===== config.mk =====
export PLATFORM = asap7
export DESIGN_NAME = serial_sub4
export DESIGN_NICKNAME = d
export VERILOG_FILES = /design/src/rtl/serial_sub4.sv
export SDC_FILE = /design/constraint.sdc
export NUM_CORES = 1
export LEC_CHECK = 0
export ABC_CLOCK_PERIOD_IN_PS = 460
export BUFFER_PORTS_ARGS = -buffer_cell BUFx2_ASAP7_75t_R
export CORE_ASPECT_RATIO = 0.9
export CORE_MARGIN = 0.75
export CORE_UTILIZATION = 30
export CORNER = TC
export DETAILED_ROUTE_END_ITERATION = 7
export SETUP_SLACK_MARGIN = 2.0
export SYNTH_ARGS = -nofsm -noshare
export SYNTH_HDL_FRONTEND = slang
export SYNTH_SLANG_ARGS = --single-unit

===== constraint.sdc =====
# times in ps, capacitances in fF
create_clock -name clk -period 460 [get_ports clk]
set_input_delay 23 -clock clk [delete_from_list [all_inputs] [get_ports clk]]
set_output_delay 23 -clock clk [all_outputs]
set_load 1 [all_outputs]

===== src/rtl/serial_sub4.sv =====
// rtl/serial_sub4.sv - bit-serial subtractor, one full-subtractor cell plus borrow flop
// Outputs are registered one cycle behind the FSM state, so busy/done/d/bo lag the state register.
module serial_sub4 #(
    parameter int WIDTH = 4
) (
    input  logic             clk,
    input  logic             rst_n,
    input  logic             start,
    input  logic [WIDTH-1:0] A,
    input  logic [WIDTH-1:0] B,
    input  logic             bi,
    output logic [WIDTH-1:0] d,
    output logic             bo,
    output logic             busy,
    output logic             done
);

    localparam int CW = $clog2(WIDTH + 1);

    typedef enum logic [1:0] {
        S_IDLE  = 2'd0,
        S_SHIFT = 2'd1,
        S_DONE  = 2'd2
    } state_t;

    state_t           state_q, state_d;
    logic [WIDTH-1:0] a_q, a_d;
    logic [WIDTH-1:0] b_q, b_d;
    logic [WIDTH-1:0] r_q, r_d;
    logic             br_q, br_d;
    logic [CW-1:0]    cnt_q, cnt_d;
    logic [WIDTH-1:0] d_q, d_d;
    logic             bo_q, bo_d;
    logic             busy_q, busy_d;
    logic             done_q, done_d;

    logic             diff_bit;
    logic             borrow_nxt;
    logic             last_bit;

    assign diff_bit   = a_q[0] ^ b_q[0] ^ br_q;
    assign borrow_nxt = (~a_q[0] & b_q[0]) | (~(a_q[0] ^ b_q[0]) & br_q);
    assign last_bit   = (cnt_q == CW'(WIDTH - 1));

    always_ff @(posedge clk or negedge rst_n) begin
        if (!rst_n) begin
            state_q <= S_IDLE;
            a_q     <= '0;
            b_q     <= '0;
            r_q     <= '0;
            br_q    <= 1'b0;
            cnt_q   <= '0;
            d_q     <= '0;
            bo_q    <= 1'b0;
            busy_q  <= 1'b0;
            done_q  <= 1'b0;
        end else begin
            state_q <= state_d;
            a_q     <= a_d;
            b_q     <= b_d;
            r_q     <= r_d;
            br_q    <= br_d;
            cnt_q   <= cnt_d;
            d_q     <= d_d;
            bo_q    <= bo_d;
            busy_q  <= busy_d;
            done_q  <= done_d;
        end
    end

    always_comb begin
        state_d = state_q;
        case (state_q)
            S_IDLE:  if (start) state_d = S_SHIFT;
            S_SHIFT: if (last_bit) state_d = S_DONE;
            S_DONE:  state_d = S_IDLE;
            default: state_d = S_IDLE;
        endcase
    end

    // Operand/result shifting: the difference bit enters at the MSB so bit 0 lands at r_q[0].
    always_comb begin
        a_d   = a_q;
        b_d   = b_q;
        r_d   = r_q;
        br_d  = br_q;
        cnt_d = cnt_q;
        case (state_q)
            S_IDLE: begin
                if (start) begin
                    a_d   = A;
                    b_d   = B;
                    br_d  = bi;
                    r_d   = '0;
                    cnt_d = '0;
                end
            end
            S_SHIFT: begin
                a_d   = a_q >> 1;
                b_d   = b_q >> 1;
                r_d   = {diff_bit, r_q[WIDTH-1:1]};
                br_d  = borrow_nxt;
                cnt_d = cnt_q + CW'(1);
            end
            default: ;
        endcase
    end

    always_comb begin
        busy_d = (state_q == S_SHIFT);
        done_d = (state_q == S_DONE);
        d_d    = d_q;
        bo_d   = bo_q;
        if (state_q == S_DONE) begin
            d_d  = r_q;
            bo_d = br_q;
        end
    end

    assign d    = d_q;
    assign bo   = bo_q;
    assign busy = busy_q;
    assign done = done_q;

endmodule


---- Yosys cells after proc, flatten, opt, wreduce, memory -nomap -nowiden ----
Index checks and enable logic that the tools add are counted.
word-level totals
  flip-flop bits (word level) ............. 25
  bits of input ports ..................... 12
  output and inout port bits .............. 7
  logic and storage cells ................. 40
cells by class
  add/sub/neg operators ................... 1
  equality and inequality tests ........... 5
  multiplexer cells ....................... 13
  bitwise operators ....................... 7
  reductions and logical operators ........ 4
operators by type and width
  cell                                                 number
  one-hot mux 4 bit (2 select lines)                   3
  2-to-1 mux 4 bit                                     3
  one-hot mux 3 bit (2 select lines)                   1
  2-to-1 mux 2 bit                                     2
  one-hot mux 2 bit (2 select lines)                   1
  AND reduction 2 bit                                  2
  adder 3 x 1 -> 3 bit, second input constant          1
  equality test 3 x 2 -> 1 bit, second input constant  1
  2-to-1 mux 3 bit                                     1
  bitwise AND 1 bit                                    2
  equality test 2 x 1 -> 1 bit, second input constant  1
  equality test 2 bit, second input constant           1
  logical NOT 2 bit                                    1
  != test 2 x 1 -> 1 bit, second input constant        1
  != test 2 bit, second input constant                 1
  inverter 1 bit                                       2
  one-hot mux 1 bit (2 select lines)                   1
  nonzero test 2 bit                                   1
  XOR 1 bit                                            2
  2-to-1 mux 1 bit                                     1
  bitwise OR 1 bit                                     1

---- Longest topological paths before layout ----
Gate-level depths: netlist of run 1.
  depth after elaboration ................. 5
  gate-level depth with buffers ........... 4
  gate-level depth less buffers ........... 4

---- Worst setup path after synthesis of run 1 ----
No wires, ideal clock.
  path type ............................... reg2reg
  start ................................... register state_q[0]
  end ..................................... register br_q
  library setup time ...................... 28.5 ps
  arrival time ............................ 156.5 ps
  required time ........................... 431.5 ps
  setup slack ............................. 275.0 ps
  cell stages (with the launch flop) ...... 5
  path buffers ............................ 1
  period minus slack after synthesis ...... 185.0 ps
  cell sequence ........................... DFFASRHQNx1 BUFx6f AND2x4 AO22x2 AOI22x1
on the way
  cells in the longest elaborated chain, start to end .. 3
ends and longest elaborated chain
  what                                                                      RTL line  text
  start: declaration                                                        26        state_t state_q, state_d;
  start signal: assignment                                                  58        state_q <= state_d;
  equality test 2 x 1 -> 1 bit / logical NOT 2 bit (equally long branches)  88        case (state_q)
  nonzero test 2 bit (no line) / != test 2 bit (equally long branches)      n/a
  AND reduction 2 bit (no line)                                             n/a
  end signal: assignment                                                    62        br_q <= br_d;
  end: declaration                                                          30        logic br_q, br_d;
Parallel ways exist; a longest one is shown, timed or not.
A chain may end at the register's enable or synchronous reset.

---- Worst setup path in the final report of run 1 ----
  start ................................... register state_q[1]
  end ..................................... register r_q[3]
on the way
  cells in the longest elaborated chain, start to end .. 3
ends and longest elaborated chain
  what                                                                      RTL line  text
  equality test 2 x 1 -> 1 bit / logical NOT 2 bit (equally long branches)  88
  nonzero test 2 bit (no line) / != test 2 bit (equally long branches)      n/a
  AND reduction 2 bit (no line)                                             n/a
  end signal: assignment                                                    61        r_q <= r_d;
  end: declaration                                                          29        logic [WIDTH-1:0] r_q, r_d;
Parallel ways exist; a longest one is shown, timed or not.

==> results by group, run 1 <==
Power and ir drop
  • VDD IR-drop max: 2.24 mV
  • Leak Pwr: 0.0121 uW
  • P per Cell Area: 13,300 nW/um^2

Timing
  • Max-Slew Margin vs Limit: 0.405
  • RSZ-0062 raised after global routing: false
  • Final Hold Vio Count: 0
  • Final setup TNS: 0 ps
  • Max-slew violation count: 0
  • Post-route minimum period: 300 ps
  • Clk_skew: 4.79 ps
  • Setup violators final: 0
  • PnR worst setup slack: 160 ps
  • Worst Tran Pin Value: 190 ps
  • Max Fclk: between 3 and 4 GHz
  • Final worst path period share: 0.653

Global route
  • Number of global-route vias before repair: 1,056
  • Pin count of the biggest net entering global routing: 26
  • GRT Total Usage: 0.0460
  • Global-route wire length before repair: about 490 um
  • Congestion Overflow GR: 0

Routing
  • DRT Pass-1 Iters: 2
  • First-iteration detailed-routing DRC count: 11
  • WL/cell: 1.34 um
  • Final ANT Viol Nets: 0
  • DRT Wirelength: 278 um
  • Vias: 1,098
  • DR vias/cell: 5.28
  • DR DRC count: 0

Placed design
  • Port buffer count: 18
  • Final GP Congestion: 0.510
  • Dpl cell area: 20.5 um^2
  • DP HPWL: 202 um
  • Worst slack, placed: ~160 ps

Setup path
  • Crit path largest cell delay: 143 ps
  • WP buf/inv: 0
  • Setup CP Type: reg2reg
  • Critical Path AT: 350 ps
  • Critical path's top delay family: compound AO/OA/AOI/OAI gates
  • Crit-path slowest cell: DFFASRHQNx1
  • Worst Path Max Fanout: 19
  • CP Capture Type: flip-flop
  • Reg2reg path depth: 2
  • Worst path cell trace: OAI21x1 -> AO32x1
  • Req. time, crit path: 510 ps
  • WP depth: 2
  • CP Launch Type: flip-flop

Yosys
  • Register area share after synthesis: 0.538
  • Top FF cell, synth: DFFASRHQNx1
  • Cells after Synth: 109
  • YS warnings: 1
  • Synth Area per Inst: approximately 0.16 um^2
  • Post-synthesis register bit count: 25
  • Post-synthesis async set-or-reset flop share: 1.00
  • Post-synth cell types: 23
  • Synth Cell Area: 17.6 um^2
  • Cell taking the most area after synthesis: DFFASRHQNx1
  • Synth area leaders: DFFASRHQNx1, INVx1, OA21x2
  • Share of the synthesized area in the top cell type: 0.538

Cells and area
  • Final core area utilization: 0.378
  • NumNets Final: 170
  • N_diodes: 0
  • Share of layout cells above drive strength 1: 0.301
  • Synthesis-to-finish area growth: 21.2%
  • Post-route cell area: ~21 um^2
  • # fillers: ~280

Status
  • Status: complete, no violations

Clock network
  • CTS tree: done
  • CTS Buffer Depth: 2
  • Clk slew on worst S/H paths: about 44 ps
  • Root Buffer: BUFx2
  • Total clock sinks: 25
  • Num CTS Buffers: 3
  • Clk Latency, worst-skew pair: 51 ps
  • H-tree levels: 1

Worst hold path
  • Min-delay worst type: in2reg
  • Hold Path Depth: 3

Die
  • Die X-Extent: 9.58 um
  • Initial core utilization: 0.312
  • Die height: 8.77 um
  • Core ar.: 56.5 um^2
  • Die ar.: approximately 84 um^2
  • # rows: 26
  • Ports: 19

Job
  • Max cap viols: 0
[metal layers]
layer  part of all wire  wire [um]  GRT usage
M5                0.014          4     0.0102
M3                 0.46        129     0.0832
M4                0.083         23     0.0215
M6                    0          0          0
M7                    0          0          0
M2                 0.44        121      0.111
[power breakdown]
part / switching, uW / internal, uW
sequential: 29.8 / 102
clock: 20.7 / 7.90
combinational: 58.6 / 64.6
[what timing repair did]
item,CTS,global route
hold buffers,7,0
endpoints found under the setup margin,0,0
setup buffers,0,0
endpoints found under the hold margin,30,0
gates resized for setup,0,0
[synth_stat cells, types with 2 or more instances]
master       instances
BUFx6f               4
AO21x1               4
AO32x1               3
AND3x1               7
OA21x2               9
OAI22x1              5
AO22x2               2
AO21x2               3
NOR2x1               4
INVx1               21
OR3x1                2
AOI22x1              6
DFFASRHQNx1         25
NAND2x1              5
[cell type report]
type | instances | area (um^2) | share of cell area
flip-flops and latches | 25 | 9.48 | 0.444
multi-input cells | 55 | 6.15 | 0.288
repair buffers | 25 | 1.82 | 0.0853
well taps | 52 | 1.52 | 0.0710
tie cells | 25 | 1.09 | 0.0512
inverters | 22 | 0.991 | 0.0464
clock buffers | 3 | 0.219 | 0.0102
clock inverters | 1 | 0.0875 | 0.00410
[layout by cell type (no fill, tap or decap)]
master and count:
AND2x4 1, AND3x1 7, AO21x1 4, AO21x2 3
AO22x2 2, AO32x1 3, AOI22x1 6, BUFx2 28
DFFASRHQNx1 25, FAx1 1, INVx1 21, INVx3 1
INVx4 1, NAND2x1 5, NAND2x2 1, NOR2x1 4
NOR2x2 1, OA21x2 9, OAI21x1 1, OAI22x1 5
OR3x1 2, TIEHIx1 25
[final timing paths]
check | slack, ps | start | end
worst max-delay path | 160 | state_q[1]$_DFFE_PN0P_ | r_q[3]$_DFFE_PN0P_
worst min-delay path | 3 | A[3] | a_q[3]$_DFFE_PN0P_
worst min register to register | 56 | a_q[2]$_DFFE_PN0P_ | a_q[2]$_DFFE_PN0P_
max in group asynchronous | 420 | rst_n | state_q[0]$_DFFE_PN0P_
worst max register to register | 160 | state_q[1]$_DFFE_PN0P_ | r_q[3]$_DFFE_PN0P_
min in group asynchronous | 10 | rst_n | d[3]$_DFFE_PN0P_
[logic make-up (layout without fill, tap and decap cells)]
| logic type | count (synthesis) | after routing | share of synthesized area |
|---|---|---|---|
| AO/OA/AOI/OAI | 33 | 33 | 0.223 |
| adder cells (fa/ha/maj) | 1 | 1 | 0.0116 |
| buffers and inverters | 28 | 51 | 0.111 |
| flip-flops | 25 | 25 | 0.538 |
| other | 1 | 25 | 0.00248 |
| AND/OR/NAND/NOR | 21 | 21 | 0.114 |
[metrics by stage]
stage / power (uW) / hold slack, ps / instances
after floorplan: 247 / 1.84 / 133
after global placement: 256 / 44.4 / 197
after detailed placement: 257 / 44.7 / 197
after CTS: 285 / 2.51 / 208
after global routing: 297 / 1.22 / 208
final: 283 / 3.33 / 208
[worst min-delay path: stages]
cell,delay (ps)
BUFx2,15
BUFx2,17
AO32x1,22
[flip-flops by register name (all words and copies together) (netlist names)]
signal	flops
busy	1
a_q	4
cnt_q	3
r_q	4
done	1
bo	1
br_q	1
state_q	2
b_q	4
d	4
(Power assumes the default switching activity.)
==> run 2, diff against run 1 <==
--- a/config.mk
+++ b/config.mk
@@ -5,7 +5,7 @@
 export SDC_FILE = /design/constraint.sdc
 export NUM_CORES = 1
 export LEC_CHECK = 0
-export ABC_CLOCK_PERIOD_IN_PS = 460
+export ABC_CLOCK_PERIOD_IN_PS = 260
 export BUFFER_PORTS_ARGS = -buffer_cell BUFx2_ASAP7_75t_R
 export CORE_ASPECT_RATIO = 0.9
 export CORE_MARGIN = 0.75
==> constraint.sdc (replaced) <==
# times in ps, capacitances in fF
create_clock -name clk -period 260 [get_ports clk]
set_input_delay 13 -clock clk [delete_from_list [all_inputs] [get_ports clk]]
set_output_delay 13 -clock clk [all_outputs]
set_load 1 [all_outputs]
==> results by group, run 2 (synthesis gave the netlist of run 1 again) <==
Timing
  • RSZ-0062 raised after global routing: false
  • Final worst path period share: 0.901 (+0.248)
  • Post-route minimum period: 234 ps (-66.2 ps)
  • Worst Tran Pin Value: 125 ps (-65.5 ps)
  • Final hold slack: 0.927 ps (-2.40 ps)
  • Final Hold Vio Count: 0 (unchanged)
  • Final setup TNS: 0 ps (unchanged)
  • Clk_skew: 4.84 ps (+0.0550 ps)
  • Max-Slew Margin vs Limit: 0.610 (+0.205)
  • Max Fclk: 4.27 GHz (+28%)
  • Setup violators final: 0 (unchanged)
  • Max-slew violation count: 0 (unchanged)
  • PnR worst setup slack: 25.8 ps (-134 ps)

Clock network
  • H-tree levels: 1 (unchanged)
  • CTS tree: done
  • Root Buffer: BUFx2
  • Total clock sinks: 25 (unchanged)
  • CTS Buffer Depth: 2 (unchanged)
  • Post-CTS setup buffers: 0 (unchanged)
  • Num CTS Buffers: 3 (unchanged)
  • Clk Latency, worst-skew pair: 51 ps (about the same)
  • Clk slew on worst S/H paths: 45 ps (about the same)

Cells and area
  • Post-route cell area: 21.8 um^2 (+2.2%)
  • NumNets Final: 176 (+3.5%)
  • Commonest non-fill, non-tap cell in the layout: BUFx2
  • Synthesis-to-finish area growth: 23.8%
  • Most frequent cells in the layout: BUFx2, DFFASRHQNx1, TIEHIx1, INVx1, OA21x2
  • Finished Layout Cells: 214 (+2.9%)
  • N_diodes: 0 (unchanged)
  • Share of layout cells above drive strength 1: 0.327 (+0.0259)

Global route
  • Pin count of the biggest net entering global routing: 26 (unchanged)
  • Number of global-route vias before repair: 1,030 (-2.5%)
  • Congestion Overflow GR: 0 (unchanged)
  • GRT Total Usage: 0.0456 (-0.000450)
  • Global-route wire length before repair: 477 um (-2.3%)

Die
  • Initial core utilization: 0.312 (unchanged)
  • Die X-Extent: 9.58 um (unchanged)
  • Core ar.: 56.5 um^2 (unchanged)
  • Die ar.: 84.0 um^2 (unchanged)
  • Ports: 19 (unchanged)
  • # rows: 26 (unchanged)
  • Die height: 8.77 um (unchanged)

Power and ir drop
  • P per Cell Area: 23,200 nW/um^2 (+75%)
  • Leak Pwr: 0.0126 uW (+4.8%)
  • VDD IR-drop max: 5.49 mV (+150%)

Routing
  • WL M3: 140 um (+8.5%)
  • Final ANT Viol Nets: 0 (unchanged)
  • WL/cell: 1.32 um (-1.4%)
  • M4 Wirelength: 22 um (-4.3%)
  • Vias: 1,127 (+2.6%)
  • First-iteration detailed-routing DRC count: 17 (+6)
  • DR DRC count: 0 (unchanged)
  • DR vias/cell: 5.27 (-0.24%)
  • DRT Wirelength: 282 um (+1.4%)
  • Wl on M2: 116 um (-4.1%)
  • DRT Pass-1 Iters: 4 (+2)

Placed design
  • Worst slack, placed: 29.1 ps (-136 ps)
  • Dpl cell area: 20.7 um^2 (+0.85%)
  • DP HPWL: 206 um (+1.8%)
  • Port buffer count: 18 (unchanged)
  • Final GP Congestion: 0.488 (-4.4%)
  • Post-Place Cells: 199 (+1.0%)

Setup path
  • Crit-path slowest cell: DFFASRHQNx1
  • Req. time, crit path: 294 ps (-216 ps)
  • CP Launch Type: flip-flop
  • R2R Path Start: state_q[0]$_DFFE_PN0P_
  • WP buf/inv: 1 (+1)
  • Crit path largest cell delay: 74 ps (-69 ps)
  • CP Capture Type: flip-flop
  • Critical Path AT: 268 ps (-82 ps)
  • Setup CP Type: reg2reg
  • Critical path startpoint: state_q[0]$_DFFE_PN0P_
  • Worst path cell trace: INVx3 -> OAI21x1 -> AO32x1
  • Critical path's top delay family: compound AO/OA/AOI/OAI gates
  • Worst Path Max Fanout: 14 (-5)

Job
  • Max cap viols: 0 (unchanged)

Status
  • Status: complete, no violations

Worst hold path
  • Min-delay worst type: in2async
## run 2: worst paths after layout
path,endpoint,slack (ps),cells after the start
max,r_q[3]$_DFFE_PN0P_,26,3
min,d[3]$_DFFE_PN0P_,0.9,3
max reg2reg,r_q[3]$_DFFE_PN0P_,26,3
min reg2reg,br_q$_DFFE_PN0P_,55,1
max in group asynchronous,b_q[2]$_DFFE_PN0P_,230,3
min in group clk,a_q[2]$_DFFE_PN0P_,7,4
## run 2: per-stage QoR
stage               power, uW  utilization
floorplan                 437            -
global placement          455        0.367
detailed placement        459        0.367
CTS                       509        0.386
global route              529        0.386
finish                    507        0.386
## run 2: repair_timing
action | CTS | global route
resized for setup | 0 | 0
hold buffers | 11 | 0
endpoints found under the hold margin | 30 | 0
## run 2: metal layers
metal,vias to the layer above,part of all wire,track usage
M7,-,0,0
M3,47,0.50,0.0889
M1,437,-,-
M2,636,0.41,0.103
M5,0,0.011,0.00920
M4,7,0.078,0.0215
M6,0,0,0
## run 2: report_power, final
part           switching, uW  total (uW)  internal (uW)
Clock                   36.3        50.3           14.0
Sequential              38.6         218            180
Combinational            121         238            117
Total                    196         507            311
## run 2: cell type report
class                           instances  area [um^2]
Fill cell                             290         34.7
Sequential cell                        25         9.48
Tie cell                               25         1.09
Timing Repair Buffer                   31         2.29
Tap cell                               52         1.52
Clock buffer                            3        0.219
Multi-Input combinational cell         55         6.15
Inverter                               22        0.991
Clock inverter                          1       0.0875
## run 2: worst min-delay path, delay by kind of cell
family	cells	cell delay (ps)
buffers and inverters	3	82
==> run 3, diff against run 2 <==
--- a/config.mk
+++ b/config.mk
@@ -12,6 +12,7 @@
 export CORE_UTILIZATION = 30
 export CORNER = TC
 export DETAILED_ROUTE_END_ITERATION = 7
+export PLACE_DENSITY_LB_ADDON = 0.25
 export SETUP_SLACK_MARGIN = 2.0
 export SYNTH_ARGS = -nofsm -noshare
 export SYNTH_HDL_FRONTEND = slang
==> results by group, run 3 (synthesis gave the netlist of run 1 again) <==
Placed design
  • Worst slack, placed: 28.4 ps (-0.660 ps)
  • Final GP Congestion: 0.481 (-1.4%)
  • Dpl cell area: 20.8 um^2 (+0.42%)
  • DP HPWL: 212 um (+3.0%)
  • Port buffer count: 18 (unchanged)

Cells and area
  • Most frequent cells in the layout: BUFx2, DFFASRHQNx1, TIEHIx1, INVx1, OA21x2
  • Footprint of the multi-input gates: 6.15 um^2 (unchanged)
  • Register area: 9.48 um^2 (unchanged)
  • Post-route cell area: 21.9 um^2 (+0.40%)
  • N_diodes: 0 (unchanged)
  • # fillers: 291 (+0.34%)
  • Commonest non-fill, non-tap cell in the layout: BUFx2
  • NumNets Final: 177 (+0.57%)
  • Synthesis-to-finish area growth: 24.3%
  • Share of layout cells above drive strength 1: 0.331 (+0.00413)

Power and ir drop
  • Internal Power: 313 uW (+0.53%)
  • Logic pwr share: 0.469 (about the same)
  • Clk network pwr share: 0.101 (+0.002)
  • Net Sw Frac: 0.385 (-0.00140)
  • Flop pwr share: 0.430 (about the same)
  • Psw: 196 uW (about the same)
  • P per Cell Area: 23,200 nW/um^2 (-0.10%)
  • Leak Pwr: 0.0128 uW (+1.4%)
  • VDD IR-drop max: 4.15 mV (-24%)

Timing
  • RSZ-0062 raised after global routing: false
  • Max-Slew Margin vs Limit: 0.622 (+0.0121)
  • Final Hold Vio Count: 6 (+6)
  • Worst Tran Pin Value: 121 ps (-3.88 ps)
  • Final worst path period share: 0.897 (-0.00356)
  • PnR worst setup slack: 26.8 ps (+0.925 ps)
  • Final setup TNS: 0 ps (unchanged)
  • Setup violators final: 0 (unchanged)
  • Max Fclk: 4.29 GHz (+0.40%)
  • Post-route minimum period: 233 ps (-0.925 ps)
  • Max-slew violation count: 0 (unchanged)
  • Clk_skew: 4.94 ps (+0.100 ps)
  • Final hold slack: -2.15 ps (-3.08 ps)

Global route
  • Global-route wire length before repair: 489 um (+2.5%)
  • Number of global-route vias before repair: 1,101 (+6.9%)
  • Congestion Overflow GR: 0 (unchanged)
  • Pin count of the biggest net entering global routing: 26 (unchanged)
  • GRT Total Usage: 0.0462 (+0.000617)

Die
  • Core ar.: 56.5 um^2 (unchanged)
  • Die X-Extent: 9.58 um (unchanged)
  • Ports: 19 (unchanged)
  • Initial core utilization: 0.312 (unchanged)
  • Die ar.: 84.0 um^2 (unchanged)
  • # rows: 26 (unchanged)
  • Die height: 8.77 um (unchanged)

Status
  • Violated checks: hold timing
  • Status: complete, but fails checks

Clock network
  • CTS Buffer Depth: 2 (unchanged)
  • Post-CTS setup buffers: 0 (unchanged)
  • Num CTS Buffers: 3 (unchanged)
  • CTS-repair resized insts: 0 (unchanged)
  • Clk Latency, worst-skew pair: 51 ps (about the same)
  • Clk slew on worst S/H paths: 48 ps (+2 ps)
  • CTS tree: done
  • H-tree levels: 1 (unchanged)
  • Root Buffer: BUFx2
  • Total clock sinks: 25 (unchanged)
  • CTS Hold Bufs: 11 (unchanged)

Setup path
  • Worst Path Max Fanout: 14 (unchanged)
  • Critical Path AT: 269 ps (about the same)
  • Setup CP Type: reg2reg
  • Req. time, crit path: 296 ps (+2 ps)
  • CP Launch Type: flip-flop
  • CP Capture Type: flip-flop

Routing
  • Final ANT Viol Nets: 0 (unchanged)
  • WL/cell: 1.34 um (+2.0%)
  • DRT Wirelength: 289 um (+2.5%)
  • DRT Pass-1 Iters: 3 (-1)
  • Vias: 1,112 (-1.3%)
  • First-iteration detailed-routing DRC count: 27 (+10)
  • DR vias/cell: 5.17 (-1.8%)
  • DR DRC count: 0 (unchanged)

Job
  • Max cap viols: 0 (unchanged)

Worst hold path
  • Min-delay worst type: in2async
==> run 3: changes by cell type in the layout (fill, tap and decap cells not counted), sizes merged <==
| cell | before | now |
|---|---|---|
| BUF | 34 | 35 |
==> run 3: layer usage <==
layer  share of wire  global-route usage  wire length [um]
M2              0.42               0.101               121
M3              0.49              0.0934               142
M4             0.073              0.0205                21
M5             0.014              0.0102                 4
M6                 0                   0                 0
M7                 0                   0                 0
==> run 3: power by group through the flow <==
stage	Sequential [uW]	Combinational (uW)	Clock, uW
after detailed placement	223	239	0
final	219	239	51.1
after global placement	223	235	0
after global routing	223	254	55.0
after floorplan	217	220	0
after CTS	219	242	51.6
==> run 3: layout make-up <==
type                       count  share of cell area
inverter                      22              0.0452
timing repair buffer          32               0.108
tap                           52              0.0692
clock buffer                   3             0.00998
clock inverter                 1             0.00399
tie                           25              0.0499
multi-input combinational     55               0.281
sequential                    25               0.432
==> run 3: per-stage QoR <==
stage	utilization	instances	power (uW)
after CTS	0.388	215	513
after global placement	0.368	200	458
after floorplan	-	133	437
final	0.388	215	509
after detailed placement	0.368	200	462
after global routing	0.388	215	532
==> run 3: path summary, 6_finish.rpt <==
kind | from | endpoint | slack, ps | cells after the start
max | state_q[0]$_DFFE_PN0P_ | r_q[3]$_DFFE_PN0P_ | 27 | 3
max in group asynchronous | rst_n | b_q[1]$_DFFE_PN0P_ | 231 | 3
min reg2reg | a_q[2]$_DFFE_PN0P_ | a_q[2]$_DFFE_PN0P_ | 55 | 1
max reg2reg | state_q[0]$_DFFE_PN0P_ | r_q[3]$_DFFE_PN0P_ | 27 | 3
min | rst_n | bo$_DFFE_PN0P_ | -2 | 3
min in group clk | bi | br_q$_DFFE_PN0P_ | 6 | 5
==> run 3: critical path, stage by stage (launching register included) <==
cell and delay [ps]:
DFFASRHQNx1 75, INVx3 28, OAI21x1 67, AO32x1 46
